[config.mk]
export PLATFORM = asap7
export DESIGN_NAME = seq_bit_serializer
export DESIGN_NICKNAME = d
export VERILOG_FILES = /design/src/rtl/seq_pkg.sv /design/src/rtl/word_hold_reg.sv /design/src/rtl/seq_bit_serializer.sv
export SDC_FILE = /design/constraint.sdc
export NUM_CORES = 1
export LEC_CHECK = 0
export BUFFER_PORTS_ARGS = -buffer_cell BUFx4_ASAP7_75t_R
export CORE_ASPECT_RATIO = 1.5
export CORE_UTILIZATION = 48
export CORNER = BC
export CTS_CLUSTER_DIAMETER = 40
export DETAILED_ROUTE_END_ITERATION = 6
export GPL_TIMING_DRIVEN = 0
export PLACE_DENSITY_LB_ADDON = 0.1
export SYNTH_ARGS = -nofsm -noshare
export SYNTH_HDL_FRONTEND = slang
export SYNTH_HIERARCHICAL = 1
export SYNTH_MINIMUM_KEEP_SIZE = 0
export SYNTH_SLANG_ARGS = --single-unit
[constraint.sdc]
# times in ps, capacitances in fF
create_clock -name clock -period 365 [get_ports clock]
set_input_delay 36.5 -clock clock [delete_from_list [all_inputs] [get_ports clock]]
set_output_delay 36.5 -clock clock [all_outputs]
set_load 5 [all_outputs]
[src/rtl/seq_pkg.sv]
// Shared constants and state encodings for the bit serializer and the Mealy
// sequence detector it feeds.
package seq_pkg;

  localparam int unsigned DefaultWidth = 8;

  typedef enum logic {
    StIdle  = 1'b0,
    StShift = 1'b1
  } ser_state_e;

  // Detector states for the overlapping "110" Mealy detector.
  typedef enum logic [1:0] {
    DetS0  = 2'd0,
    DetS1  = 2'd1,
    DetS11 = 2'd2
  } det_state_e;

endpackage

[src/rtl/word_hold_reg.sv]
// Single-entry holding register with a full flag; a write takes precedence
// over a take in the same cycle.
module word_hold_reg #(
  parameter int unsigned Width = 8
) (
  input  logic             clk_i,
  input  logic             rst_ni,
  input  logic             wr_i,
  input  logic [Width-1:0] data_i,
  input  logic             take_i,
  output logic             full_o,
  output logic [Width-1:0] data_o
);

  logic             full_q, full_d;
  logic [Width-1:0] data_q, data_d;

  always_comb begin
    full_d = full_q;
    data_d = data_q;
    if (wr_i) begin
      full_d = 1'b1;
      data_d = data_i;
    end else if (take_i) begin
      full_d = 1'b0;
    end
  end

  always_ff @(posedge clk_i or negedge rst_ni) begin
    if (!rst_ni) begin
      full_q <= 1'b0;
      data_q <= '0;
    end else begin
      full_q <= full_d;
      data_q <= data_d;
    end
  end

  assign full_o = full_q;
  assign data_o = data_q;

endmodule

[src/rtl/seq_bit_serializer.sv]
// Word-to-bit serializer: valid/ready load port, one holding register and a
// shift register that streams back-to-back words with no idle gap.
module seq_bit_serializer
  import seq_pkg::*;
#(
  parameter int unsigned WIDTH     = DefaultWidth,
  parameter bit          MSB_FIRST = 1'b1,
  parameter bit          IDLE_BIT  = 1'b0
) (
  input  logic             clock,
  input  logic             reset,
  input  logic [WIDTH-1:0] data_in,
  input  logic             load_valid,
  output logic             load_ready,
  output logic             x,
  output logic             x_valid,
  output logic             word_start,
  output logic             busy
);

  localparam int unsigned    CntW    = (WIDTH > 1) ? $clog2(WIDTH) : 1;
  localparam logic [CntW-1:0] LastCnt = CntW'(WIDTH - 1);

  ser_state_e       state_q, state_d;
  logic [CntW-1:0]  cnt_q, cnt_d;
  logic [WIDTH-1:0] shift_q, shift_d, shifted;
  logic [WIDTH-1:0] hold_data;
  logic             hold_full, hold_wr, hold_take;
  logic             accept, last_bit;

  // Ready comes from registered state only, so a full hold blocks the edge
  // that frees it.
  assign load_ready = !hold_full;
  assign accept     = load_valid && load_ready;
  assign last_bit   = (state_q == StShift) && (cnt_q == LastCnt);
  assign hold_wr    = accept && (state_q == StShift) && !last_bit;
  assign hold_take  = last_bit && hold_full;

  word_hold_reg #(
    .Width (WIDTH)
  ) u_hold (
    .clk_i  (clock),
    .rst_ni (reset),
    .wr_i   (hold_wr),
    .data_i (data_in),
    .take_i (hold_take),
    .full_o (hold_full),
    .data_o (hold_data)
  );

  always_comb begin
    if (MSB_FIRST) begin
      shifted = {shift_q[WIDTH-2:0], 1'b0};
    end else begin
      shifted = {1'b0, shift_q[WIDTH-1:1]};
    end
  end

  always_comb begin
    state_d = state_q;
    cnt_d   = cnt_q;
    shift_d = shift_q;
    unique case (state_q)
      StIdle: begin
        if (accept) begin
          state_d = StShift;
          cnt_d   = '0;
          shift_d = data_in;
        end
      end
      StShift: begin
        cnt_d   = cnt_q + CntW'(1);
        shift_d = shifted;
        if (last_bit) begin
          cnt_d = '0;
          if (hold_full) begin
            shift_d = hold_data;
          end else if (accept) begin
            shift_d = data_in;
          end else begin
            state_d = StIdle;
          end
        end
      end
      default: state_d = StIdle;
    endcase
  end

  always_ff @(posedge clock or negedge reset) begin
    if (!reset) begin
      state_q <= StIdle;
      cnt_q   <= '0;
      shift_q <= '0;
    end else begin
      state_q <= state_d;
      cnt_q   <= cnt_d;
      shift_q <= shift_d;
    end
  end

  assign x_valid    = (state_q == StShift);
  assign word_start = x_valid && (cnt_q == '0);
  assign busy       = x_valid || hold_full;
  assign x          = x_valid ? (MSB_FIRST ? shift_q[WIDTH-1] : shift_q[0]) : IDLE_BIT;

endmodule

Yosys cells after proc, flatten, opt, wreduce, memory -nomap -nowiden:

Index checks and enable logic that the tools add are counted.

* equal/unequal tests: 2
* $mul: 0
* div/mod/pow operators: 0
* shifts and indexed selects: 0
* bitwise gates (word level): 1
* muxes and demuxes: 15
* order comparisons: 0
* add/sub/neg operators: 1
* reduce and logical (&&, ||, !) cells: 11

Operators by type and width (number)
* $mux W8: 4
* $pmux W8 S2: 1
* $logic_and A1 B1 Y1: 6
* $mux W1: 6
* $mux W3: 2
* $pmux W3 S2: 1
* $add A3 B1 Y3 const B: 1
* $eq A3 B3 Y1 const B: 1
* $logic_not A3 Y1: 1
* $logic_not A1 Y1: 2
* $ne A2 B2 Y1 const B: 1
* $pmux W1 S2: 1
* $reduce_bool A2 Y1: 1
* $logic_or A1 B1 Y1: 1
* $not A1 Y1: 1

* bits in writable memories: 0
* bits in registers: 21
* word-level logic and storage cells: 35
* ROM bits: 0
* memories kept: 0
* latch bits: 0
* input port bits: 11
* output and inout port bits: 5

Longest topological paths before layout:

Gate-level depths: netlist (run 1).

* depth after elaboration: 6
* mapped depth: 9
* mapped depth without buffers: 6

Modules after synthesis:

Netlist (run 1), hierarchy kept.

Modules (own cells, without submodules)
* seq_bit_serializer: sequential area each 4.549 um^2, instances 1, area an instance 12.714 um^2, cells an instance 98
* word_hold_reg: sequential area each 3.412 um^2, instances 1, area an instance 5.701 um^2, cells an instance 38

Worst setup path after synthesis (run 1):

Ideal clock, no wire load.

* path kind: register to register
* from: register u_hold.full_q (netlist: u_hold/full_o)
* to: register u_hold.data_q[0] (netlist: u_hold/data_o[0])
* buffers on the path: 3
* period minus slack after synthesis: 200.5 ps
* data required time: 350.4 ps
* library setup time: 14.6 ps
* stages on the path, launching flop included: 10
* path slack: 164.5 ps
* arrival: 185.9 ps
* cell sequence: DFFASRHQNx1 > INVx1 > BUFx2 > INVx1 > BUFx3 > AND2x2 > AND2x2 > BUFx6f > INVx3 > AO21x2

* longest elaborated chain between the ends: 4

RTL lines
* from (decl): line word_hold_reg.sv:15 `logic full_q, full_d;`
* from (signal assigned): line word_hold_reg.sv:34 `full_q <= full_d;`
* $logic_not A1 Y1: line seq_bit_serializer.sv:33 `assign load_ready = !hold_full;`
* $logic_and A1 B1 Y1: line seq_bit_serializer.sv:34 `assign accept = load_valid && load_ready;`
* $logic_and A1 B1 Y1 (2 in a row): line seq_bit_serializer.sv:36 `assign hold_wr = accept && (state_q == StShift) && !last_bit;`
* named net hold_wr: line seq_bit_serializer.sv:28 `logic hold_full, hold_wr, hold_take;`
* to (signal assigned): line word_hold_reg.sv:35 `data_q <= data_d;`
* to (decl): line word_hold_reg.sv:16 `logic [Width-1:0] data_q, data_d;`

The timed path passes the listed nets, and every way through them passes these cells.
A chain may end at the register's enable or synchronous reset.

Worst setup path after layout (run 1):

* from: register state_q (netlist: x_valid)
* to: output word_start

* longest elaborated chain between the ends: 1

RTL lines
* from (decl): line seq_bit_serializer.sv:24 `ser_state_e state_q, state_d;`
* from (signal assigned): line seq_bit_serializer.sv:91 `state_q <= StIdle;`
* from (signal assigned): line seq_bit_serializer.sv:95 `state_q <= state_d;`
* $logic_and A1 B1 Y1: line seq_bit_serializer.sv:102 `assign word_start = x_valid && (cnt_q == '0);`
* to (decl): line seq_bit_serializer.sv:17 `output logic word_start,`

No other way between the ends.

==> impl_metrics.yaml, run 1 <==
outcome:
  status: "completed"
pwr:
  irDropWorstVdd_uv: 2172
  power_mw: 0.1054
  p_per_area_nw_per_um2: 4654
  power.leakage_nw: 13.80
floorplan:
  io_pins: 16
  die_area_um2: 67.65
  placementRows: 27
  initial_core_util_pct: 50.30
  die_h_um: 9.586
  fp.dieW_um: 7.057
  core-area_um2: 36.61
clocking:
  cts_setup_buffers: 0
  numCtsBuffers: 3
  clockRootBuffer: "BUFx2"
  clock_latency_ps: 35
  h-tree-depth: 1
  clkSinkCount: 21
  cts_tree: "built"
  clockBufferDepth: 2
  hold_buffers: 0
  cts_resized: 0
  clk_pin_slew_ps: 27
synthesis:
  async_reset_ff_share_pct: 100.0
  synth_ff_type: "DFFASRHQNx1"
  synth-simple-area-share_pct: 14.01
  ys_warn_count: 33
  synth_area_leaders: "DFFASRHQNx1 (43%), AND2x2 (8.6%), AO21x1 (8.1%)"
  ys_types: 21
  synth_xor_area_share_pct: 0
  synth.avg_cell_area_um2: 0.1354
  synth_cells: 136
  synth_commonest_cells: "DFFASRHQNx1 (21), INVx1 (19), AND2x2 (18)"
  synth_comb_area_leader: "compound AO/OA/AOI/OAI gates"
  synth_compound_area_share_pct: 32.46
  ys_seq_area_share_pct: 43.23
  yosysTopAreaCell: "DFFASRHQNx1"
  yosysMostFrequentCell: "DFFASRHQNx1"
  syn_area_um2: 18.42
  yosysTopAreaCellShare_pct: 43.23
  synth_adder_area_share_pct: 0
  ys_ff_latch: 21
route:
  firstDrtPassIters: 2
  wl_um: 320
  avgViaCountPerCell: 5.754
  drtAntennaViolNets: 0
  drt-initial-drc-count: 27
  drc: 0
  vias: 1312
  avgRoutedWirePerCell_um: 1.404
final_layout:
  seq_area_um2: 7.961
  drive_gt1_share_pct: 33.33
  n_fill_cell: 200
  finalNonFillerCells: 228
  multi_input_area_um2: 8.558
  area_delta_synth_final_pct: 22.96
  finish.net_count: 186
  antenna_cells: 0
critical_path:
  worst-path-max-fanout: 10
  crit_path_frequent_cell: "BUFx2"
  cp_num_buf_inv: 4
  reg2regPathDepth: 9
  setup.worst_path.start: "x_valid$_DFF_PN0_"
  r2r_setup_slack_ps: 145
  crit_path_start_kind: "flop"
  worstPathArrival_ps: 202
  reg2reg_from: "u_hold/full_o$_DFFE_PN0P_"
  path_delay_family: "buffers and inverters"
  cp.required_ps: 329
  critPathSlowestCell: "DFFASRHQNx1"
  crit_chain: "BUFx2 > INVx1 > BUFx2 > AND4x2 > BUFx4"
  worstSetupPathType: "reg -> out"
  endpoint_kind: "output pin"
  cp.depth: 5
  max_stage_delay_ps: 46
  r2r-end: "u_hold/data_o[7]$_DFFE_PN0P_"
  crit_end: "word_start"
global_routing:
  grt_usage_pct: 6.345
  grt_pass1_wl_um: 560
  gr-total-overflow: 0
  grt_max_degree: 22
  grt_pass1_vias: 1249
worst_hold_path:
  hold_class: "in -> async"
sta:
  setup_slack_ps: 126.7
  rsz0062_at_grt: "no"
  period_share_pct: 65.28
  setup-violations-final: 0
  fin_hold_ws_ps: 3.381
  setup_tns_ps: 0
  worst_pin_slew_ps: 67.14
  clock.fmax_ghz: 4.197
  slew_viol_final: 0
  finalHoldViolCount: 0
  period_minus_slack_ps: 238.3
  final.setup_skew_ps: 2.829
  slew_headroom_pct: 79.02
job:
  maxCapViolations: 0
placed_design:
  pre_cts_slack_ps: 150.6
  placed_cells: 224
  place_congestion: 0.5068
  dp_hpwl_um: 251.6
  io_buffers: 15
## final cells by class
cell class	instances	share of cell area, %
tap	54	6.954
clock buffer	4	1.288
buffer	10	3.992
sequential	21	35.16
timing repair buffer	15	6.761
tie	21	4.057
inverter	20	3.992
multi-input combinational	83	37.80
## kinds of logic (layout without fill, tap and decap cells)
family | count (synthesis) | after routing
AOI/OAI and AO/OA | 54 | 54
and+or+nand+nor | 29 | 29
buffers and inverters | 30 | 49
DFF | 21 | 21
other | 2 | 21
## power breakdown
part	internal [mW]	leakage, nW	switching [mW]	total (mW)
clock	0.0147	0.174	0.0266	0.0413
combinational	0.00486	11.4	0.00656	0.0114
sequential	0.0526	2.24	0	0.0526
total	0.0722	13.8	0.0332	0.105
## metrics by stage
step | util, % | area (um^2)
final | 61.85 | 22.64
after global routing | 61.85 | 22.64
after CTS | 61.85 | 22.64
after detailed placement | 61.05 | 22.35
after global placement | 61.05 | 22.35
after floorplan | - | 19.25
## worst min path at each step
stage                         startpoint                        end  slack (ps)  depth (start not counted)
6_report                           reset       cnt_q[1]$_DFFE_PN0P_           3                          1
4_1_cts                            reset       cnt_q[1]$_DFFE_PN0P_           4                          1
2_1_floorplan                      reset       cnt_q[0]$_DFFE_PN0P_          20                          0
5_1_grt                            reset       cnt_q[1]$_DFFE_PN0P_           2                          1
3_5_place_dp   u_hold/full_o$_DFFE_PN0P_  u_hold/full_o$_DFFE_PN0P_          40                          1
3_3_place_gp   u_hold/full_o$_DFFE_PN0P_  u_hold/full_o$_DFFE_PN0P_          38                          1
## routing by layer
layer  track usage [%]  wire (um)
M2               13.53        120
M3               13.30        171
M4               1.787         18
M5               2.257          9
M6                   0          0
M7                   0          0
## registers in the layout (all words and copies together), names as in the netlist
signal and flops:
shift_q 8, u_hold/data_o 8, cnt_q 3, u_hold/full_o 1, x_valid 1
## placed cells by master (no fill, tap or decap), drive strengths merged
cell / count
INV: 20
NOR2: 3
DFFASRHQN: 21
OAI21: 3
AOI21: 9
AO21: 25
NAND2: 4
AND2: 18
AOI22: 1
TIEHI: 21
OAI22: 9
BUF: 29
OR2: 1
OR4: 1
OR3: 1
AND4: 1
AO32: 7
(Power assumes the default switching activity.)
==> run 2: changes to the inputs <==
--- a/config.mk
+++ b/config.mk
@@ -5,6 +5,7 @@
 export SDC_FILE = /design/constraint.sdc
 export NUM_CORES = 1
 export LEC_CHECK = 0
+export ABC_AREA = 1
 export BUFFER_PORTS_ARGS = -buffer_cell BUFx4_ASAP7_75t_R
 export CORE_ASPECT_RATIO = 1.5
 export CORE_UTILIZATION = 48
==> constraint.sdc (replaced) <==
# times in ps, capacitances in fF
create_clock -name clock -period 250 [get_ports clock]
set_input_delay 25 -clock clock [delete_from_list [all_inputs] [get_ports clock]]
set_output_delay 25 -clock clock [all_outputs]
set_load 5 [all_outputs]
==> run 2 against run 1 <==
Against the previous run: routed wire length decreased by 0.94%; die area grew 7.5%; sequential power rose to 4.9 times the previous value; first-iteration DRC count fell by 67%.
==> impl_metrics.yaml, run 2 <==
clocking:
  cts_resized: 0
  clockRootBuffer: "BUFx2"
  clkSinkCount: 21
  numCtsBuffers: 3
  clk_pin_slew_ps: 26
  cts_tree: "built"
  clock_latency_ps: 34
  h-tree-depth: 1
  clockBufferDepth: 2
sta:
  rsz0062_at_grt: "no"
  worst_pin_slew_ps: 75.16
  slew_viol_final: 0
  setup_slack_ps: 26.59
  period_share_pct: 89.36
  clock.fmax_ghz: 4.476
  fin_hold_ws_ps: 2.755
  setup-violations-final: 0
  slew_headroom_pct: 76.51
  finalHoldViolCount: 0
  setup_tns_ps: 0
  final.setup_skew_ps: 2.443
  period_minus_slack_ps: 223.4
global_routing:
  grt_max_degree: 22
  grt_pass1_wl_um: 559
  grt_pass1_vias: 1280
  gr-total-overflow: 0
  grt_usage_pct: 6.023
route:
  wl_um: 317
  drc: 0
  firstDrtPassIters: 2
  vias: 1284
  drt-initial-drc-count: 9
  avgRoutedWirePerCell_um: 1.326
  drtAntennaViolNets: 0
  avgViaCountPerCell: 5.372
placed_design:
  pre_cts_slack_ps: 51.71
  place_congestion: 0.4883
  dp_hpwl_um: 258.2
  io_buffers: 15
  dpl_cell_area_um2: 24.30
  placed_cells: 234
critical_path:
  setup.worst_path.start: "x_valid$_DFF_PN0_"
  worstPathArrival_ps: 198
  cp.depth: 5
  worst-path-max-fanout: 10
  r2r-end: "u_hold/full_o$_DFFE_PN0P_"
  crit_path_start_kind: "flop"
  reg2reg_from: "cnt_q[1]$_DFFE_PN0P_"
  max_stage_delay_ps: 58
  worstSetupPathType: "reg -> out"
  crit_chain: "BUFx6f > BUFx3 > NOR2x1 > AND3x1 > BUFx4"
  r2r_setup_slack_ps: 50
  crit_end: "word_start"
  cp.required_ps: 225
  critPathSlowestCell: "DFFASRHQNx1"
  cp_num_buf_inv: 3
  reg2regPathDepth: 7
  path_delay_family: "buffers and inverters"
  endpoint_kind: "output pin"
floorplan:
  placementRows: 29
  die_area_um2: 72.70
  core-area_um2: 41.01
  io_pins: 16
  die_h_um: 9.955
  fp.dieW_um: 7.303
  initial_core_util_pct: 49.38
synthesis:
  ys_types: 22
  syn_area_um2: 20.25
  ys_seq_area_share_pct: 39.31
  async_reset_ff_share_pct: 100.0
  synth_ff_type: "DFFASRHQNx1"
  synth_area_leaders: "DFFASRHQNx1 (39%), AOI21x1 (13%), NAND2x1 (11%)"
  yosysTopAreaCellShare_pct: 39.31
  ys_ff_latch: 21
  yosysMostFrequentCell: "NAND2x1"
  yosysTopAreaCell: "DFFASRHQNx1"
  ys_warn_count: 33
  synth_commonest_cells: "NAND2x1 (26), AOI21x1 (22), DFFASRHQNx1 (21)"
  synth_cells: 142
  synth.avg_cell_area_um2: 0.1426
pwr:
  power.leakage_nw: 12.63
  p_per_area_nw_per_um2: 32280
  power_mw: 0.7962
  irDropWorstVdd_uv: 11630
worst_hold_path:
  hold_class: "in -> async"
final_layout:
  area_delta_synth_final_pct: 21.81
  layout_commonest_cell: "NAND2x1"
  final_cell_mix: "NAND2x1 (26), AOI21x1 (22), DFFASRHQNx1 (21), TIEHIx1 (21), OAI21x1 (16)"
  utilization_pct: 60.15
  drive_gt1_share_pct: 29.83
  fin_area_um2: 24.67
  antenna_cells: 0
  finalNonFillerCells: 239
  finish.net_count: 193
job:
  maxCapViolations: 0
outcome:
  status: "completed"
[run 2: changes by cell type after synthesis, sizes merged, moves of 2 or more]
| cell | before | now |
|---|---|---|
| OA21 | 0 | 2 |
| AO32 | 7 | 0 |
| INV | 20 | 17 |
| AOI21 | 9 | 22 |
| OR2 | 1 | 7 |
| NAND2 | 4 | 35 |
| NOR2 | 3 | 6 |
| AND2 | 18 | 2 |
| OAI21 | 3 | 16 |
| OAI22 | 9 | 2 |
| AO21 | 25 | 3 |
| BUF | 10 | 5 |
[run 2: worst min path at each step]
stage	end	slack [ps]	depth (start not counted)
after floorplan	cnt_q[0]$_DFFE_PN0P_	8	0
after global placement	cnt_q[0]$_DFFE_PN0P_	34	1
after detailed placement	x_valid$_DFF_PN0_	34	1
after CTS	u_hold/data_o[4]$_DFFE_PN0P_	3	3
after global routing	u_hold/data_o[4]$_DFFE_PN0P_	4	3
final	x_valid$_DFF_PN0_	3	2
[run 2: worst reg2reg max path, stage delays in order, from the launching register on]
cell and delay, ps:
DFFASRHQNx1 58, NOR2x2 19, AOI21x1 38, AND2x2 25, BUFx6f 16, BUFx12f 18
INVx1 10, OAI21x1 6
[run 2: cell type report]
type | instances | area [um^2]
Buffer | 5 | 0.7873
Multi-Input combinational cell | 97 | 10.56
Inverter | 17 | 0.8602
Clock buffer | 4 | 0.2916
Sequential cell | 21 | 7.961
Timing Repair Buffer | 16 | 1.604
Tap cell | 58 | 1.691
Tie cell | 21 | 0.9185
Fill cell | 238 | 16.34
[run 2: timing repair]
item                                   CTS  global route
hold buffers                             1             0
setup buffers                            0             0
endpoints found under the hold margin   21             0
[run 2: where the power goes]
part / leakage [nW] / internal [mW] / total, mW / switching [mW]
Clock: 0.174 / 0.0215 / 0.0600 / 0.0386
Sequential: 2.40 / 0.206 / 0.257 / 0.0512
Combinational: 10.1 / 0.190 / 0.479 / 0.290
Total: 12.6 / 0.417 / 0.796 / 0.379
[run 2: cells by family after synthesis]
| family | synth area share [%] |
|---|---|
| AOI/OAI and AO/OA | 26.35 |
| buffers and inverters | 8.135 |
| DFF | 39.31 |
| other | 0.4320 |
| and+or+nand+nor | 25.77 |
[run 2: per-layer routing]
layer  global-route usage [%]  wire length, um  vias to the layer above
M1                          -                -                      508
M2                      12.43              110                      724
M3                      12.94              176                       38
M4                      1.431               17                       14
M5                      2.287               13                        0
M6                          0                0                        0
M7                          0                0                        -
==> run 3: changes to the inputs <==
--- a/config.mk
+++ b/config.mk
@@ -7,8 +7,10 @@
 export LEC_CHECK = 0
 export ABC_AREA = 1
 export BUFFER_PORTS_ARGS = -buffer_cell BUFx4_ASAP7_75t_R
+export CELL_PAD_IN_SITES_DETAIL_PLACEMENT = 1
+export CELL_PAD_IN_SITES_GLOBAL_PLACEMENT = 1
 export CORE_ASPECT_RATIO = 1.5
-export CORE_UTILIZATION = 48
+export CORE_UTILIZATION = 47
 export CORNER = BC
 export CTS_CLUSTER_DIAMETER = 40
 export DETAILED_ROUTE_END_ITERATION = 6
==> run 3 against run 2 <==
Against the previous run: clock skew is 0.58 ps higher; register-to-register slack worse by 2 ps; setup slack worse by 4.1 ps; utilization is 0.23 points lower; cell count stayed put; clock-buffer cell count stayed put; fmax is 1.8% lower; die area is 1.6% higher; sequential power hardly changed; critical endpoint unchanged; combinational power is 0.8% higher; first-iteration DRC count is 56% higher; via count is 3.5% lower.
==> impl_metrics.yaml, run 3 (synthesis gave the netlist of run 2 again) <==
outcome:
  status: "completed"
clocking:
  clkSinkCount: 21
  clk_pin_slew_ps: 27
  cts_tree: "built"
  clockRootBuffer: "BUFx2"
  numCtsBuffers: 3
  h-tree-depth: 1
  clockBufferDepth: 2
  clock_latency_ps: 35
  cts_setup_buffers: 0
global_routing:
  grt_pass1_wl_um: 593
  grt_pass1_vias: 1345
  gr-total-overflow: 0
  grt_usage_pct: 6.407
  grt_max_degree: 22
placed_design:
  placed_cells: 234
  io_buffers: 15
  dpl_cell_area_um2: 24.30
  dp_hpwl_um: 308.2
  place_congestion: 0.4896
  pre_cts_slack_ps: 51.98
sta:
  clock.fmax_ghz: 4.396
  finalHoldViolCount: 0
  slew_headroom_pct: 76.68
  setup_slack_ps: 22.52
  period_share_pct: 90.99
  setup-violations-final: 0
  setup_tns_ps: 0
  rsz0062_at_grt: "no"
  fin_hold_ws_ps: 2.151
  period_minus_slack_ps: 227.5
  slew_viol_final: 0
  final.setup_skew_ps: 3.023
  worst_pin_slew_ps: 74.63
route:
  drc: 0
  firstDrtPassIters: 2
  wl_m3_um: 212
  avgRoutedWirePerCell_um: 1.456
  avgViaCountPerCell: 5.184
  wl_um: 348
  wl_m2_um: 103
  vias: 1239
  drt-initial-drc-count: 14
  drtAntennaViolNets: 0
  m4_length_um: 20
critical_path:
  worstSetupPathType: "reg -> out"
  worstPathArrival_ps: 202
  cp.required_ps: 225
  crit_chain: "BUFx6f > BUFx3 > NOR2x1 > AND3x1 > BUFx4"
  max_stage_delay_ps: 58
  crit_path_start_kind: "flop"
  endpoint_kind: "output pin"
  worst-path-max-fanout: 10
  critPathSlowestCell: "DFFASRHQNx1"
final_layout:
  fin_area_um2: 24.83
  drive_gt1_share_pct: 29.83
  final_cell_mix: "NAND2x1 (26), AOI21x1 (22), DFFASRHQNx1 (21), TIEHIx1 (21), OAI21x1 (16)"
  antenna_cells: 0
  utilization_pct: 59.92
  finish.net_count: 193
  finalNonFillerCells: 239
  area_delta_synth_final_pct: 22.60
  layout_commonest_cell: "NAND2x1"
job:
  maxCapViolations: 0
floorplan:
  placementRows: 29
  die_area_um2: 73.88
  fp.dieW_um: 7.359
  die_h_um: 10.04
  core-area_um2: 41.44
  io_pins: 16
  initial_core_util_pct: 48.88
pwr:
  power_mw: 0.8232
  power.leakage_nw: 12.81
  irDropWorstVdd_uv: 9637
  p_per_area_nw_per_um2: 33150
worst_hold_path:
  hold_class: "in -> async"
==> run 3: cell types whose count changed in the layout (fill, tap and decap cells not counted) <==
cell,previous run,this run
BUFx12,0,1
BUFx2,5,4
==> run 3: path summary, 6_finish.rpt <==
check / start / end / slack, ps / cells past startpoint
setup reg to reg: cnt_q[1]$_DFFE_PN0P_ / u_hold/data_o[4]$_DFFE_PN0P_ / 48 / 7
max in group asynchronous: reset / u_hold/data_o[5]$_DFFE_PN0P_ / 233 / 2
min in group clock: data_in[4] / u_hold/data_o[4]$_DFFE_PN0P_ / 4 / 3
hold / removal: reset / cnt_q[0]$_DFFE_PN0P_ / 2 / 2
hold reg to reg: u_hold/data_o[1]$_DFFE_PN0P_ / u_hold/data_o[1]$_DFFE_PN0P_ / 38 / 1
setup / recovery: x_valid$_DFF_PN0_ / word_start / 23 / 5
==> run 3: per-layer routing <==
layer | global-route usage, % | share of wire, % | vias up
M7 | 0 | 0 | -
M6 | 0 | 0 | 0
M5 | 2.096 | 3.4 | 0
M4 | 1.413 | 5.7 | 12
M3 | 15.55 | 61 | 36
M2 | 11.35 | 30 | 683
M1 | - | - | 508
==> run 3: repair_timing <==
item,CTS,global route
hold endpoints to repair,21,0
hold buffers,1,0
resized for setup,0,0
==> run 3: worst max-delay path, delay by kind of cell (launching register included) <==
family,cells,cell delay (ps)
simple gates,2,32
buf+inv,3,72
flops,1,58
==> run 3: final cells by class <==
class / count / area, um^2
fill: 313 / 16.61
tie: 21 / 0.9185
multi-input combinational: 97 / 10.56
timing repair buffer: 16 / 1.604
buffer: 5 / 0.7873
sequential: 21 / 7.961
clock buffer: 4 / 0.4520
inverter: 17 / 0.8602
tap: 58 / 1.691
==> run 3: report_power, final <==
part / internal, mW / total (mW) / switching, mW
clock: 0.0434 / 0.0828 / 0.0394
sequential: 0.206 / 0.257 / 0.0515
combinational: 0.190 / 0.483 / 0.293
total: 0.439 / 0.823 / 0.384
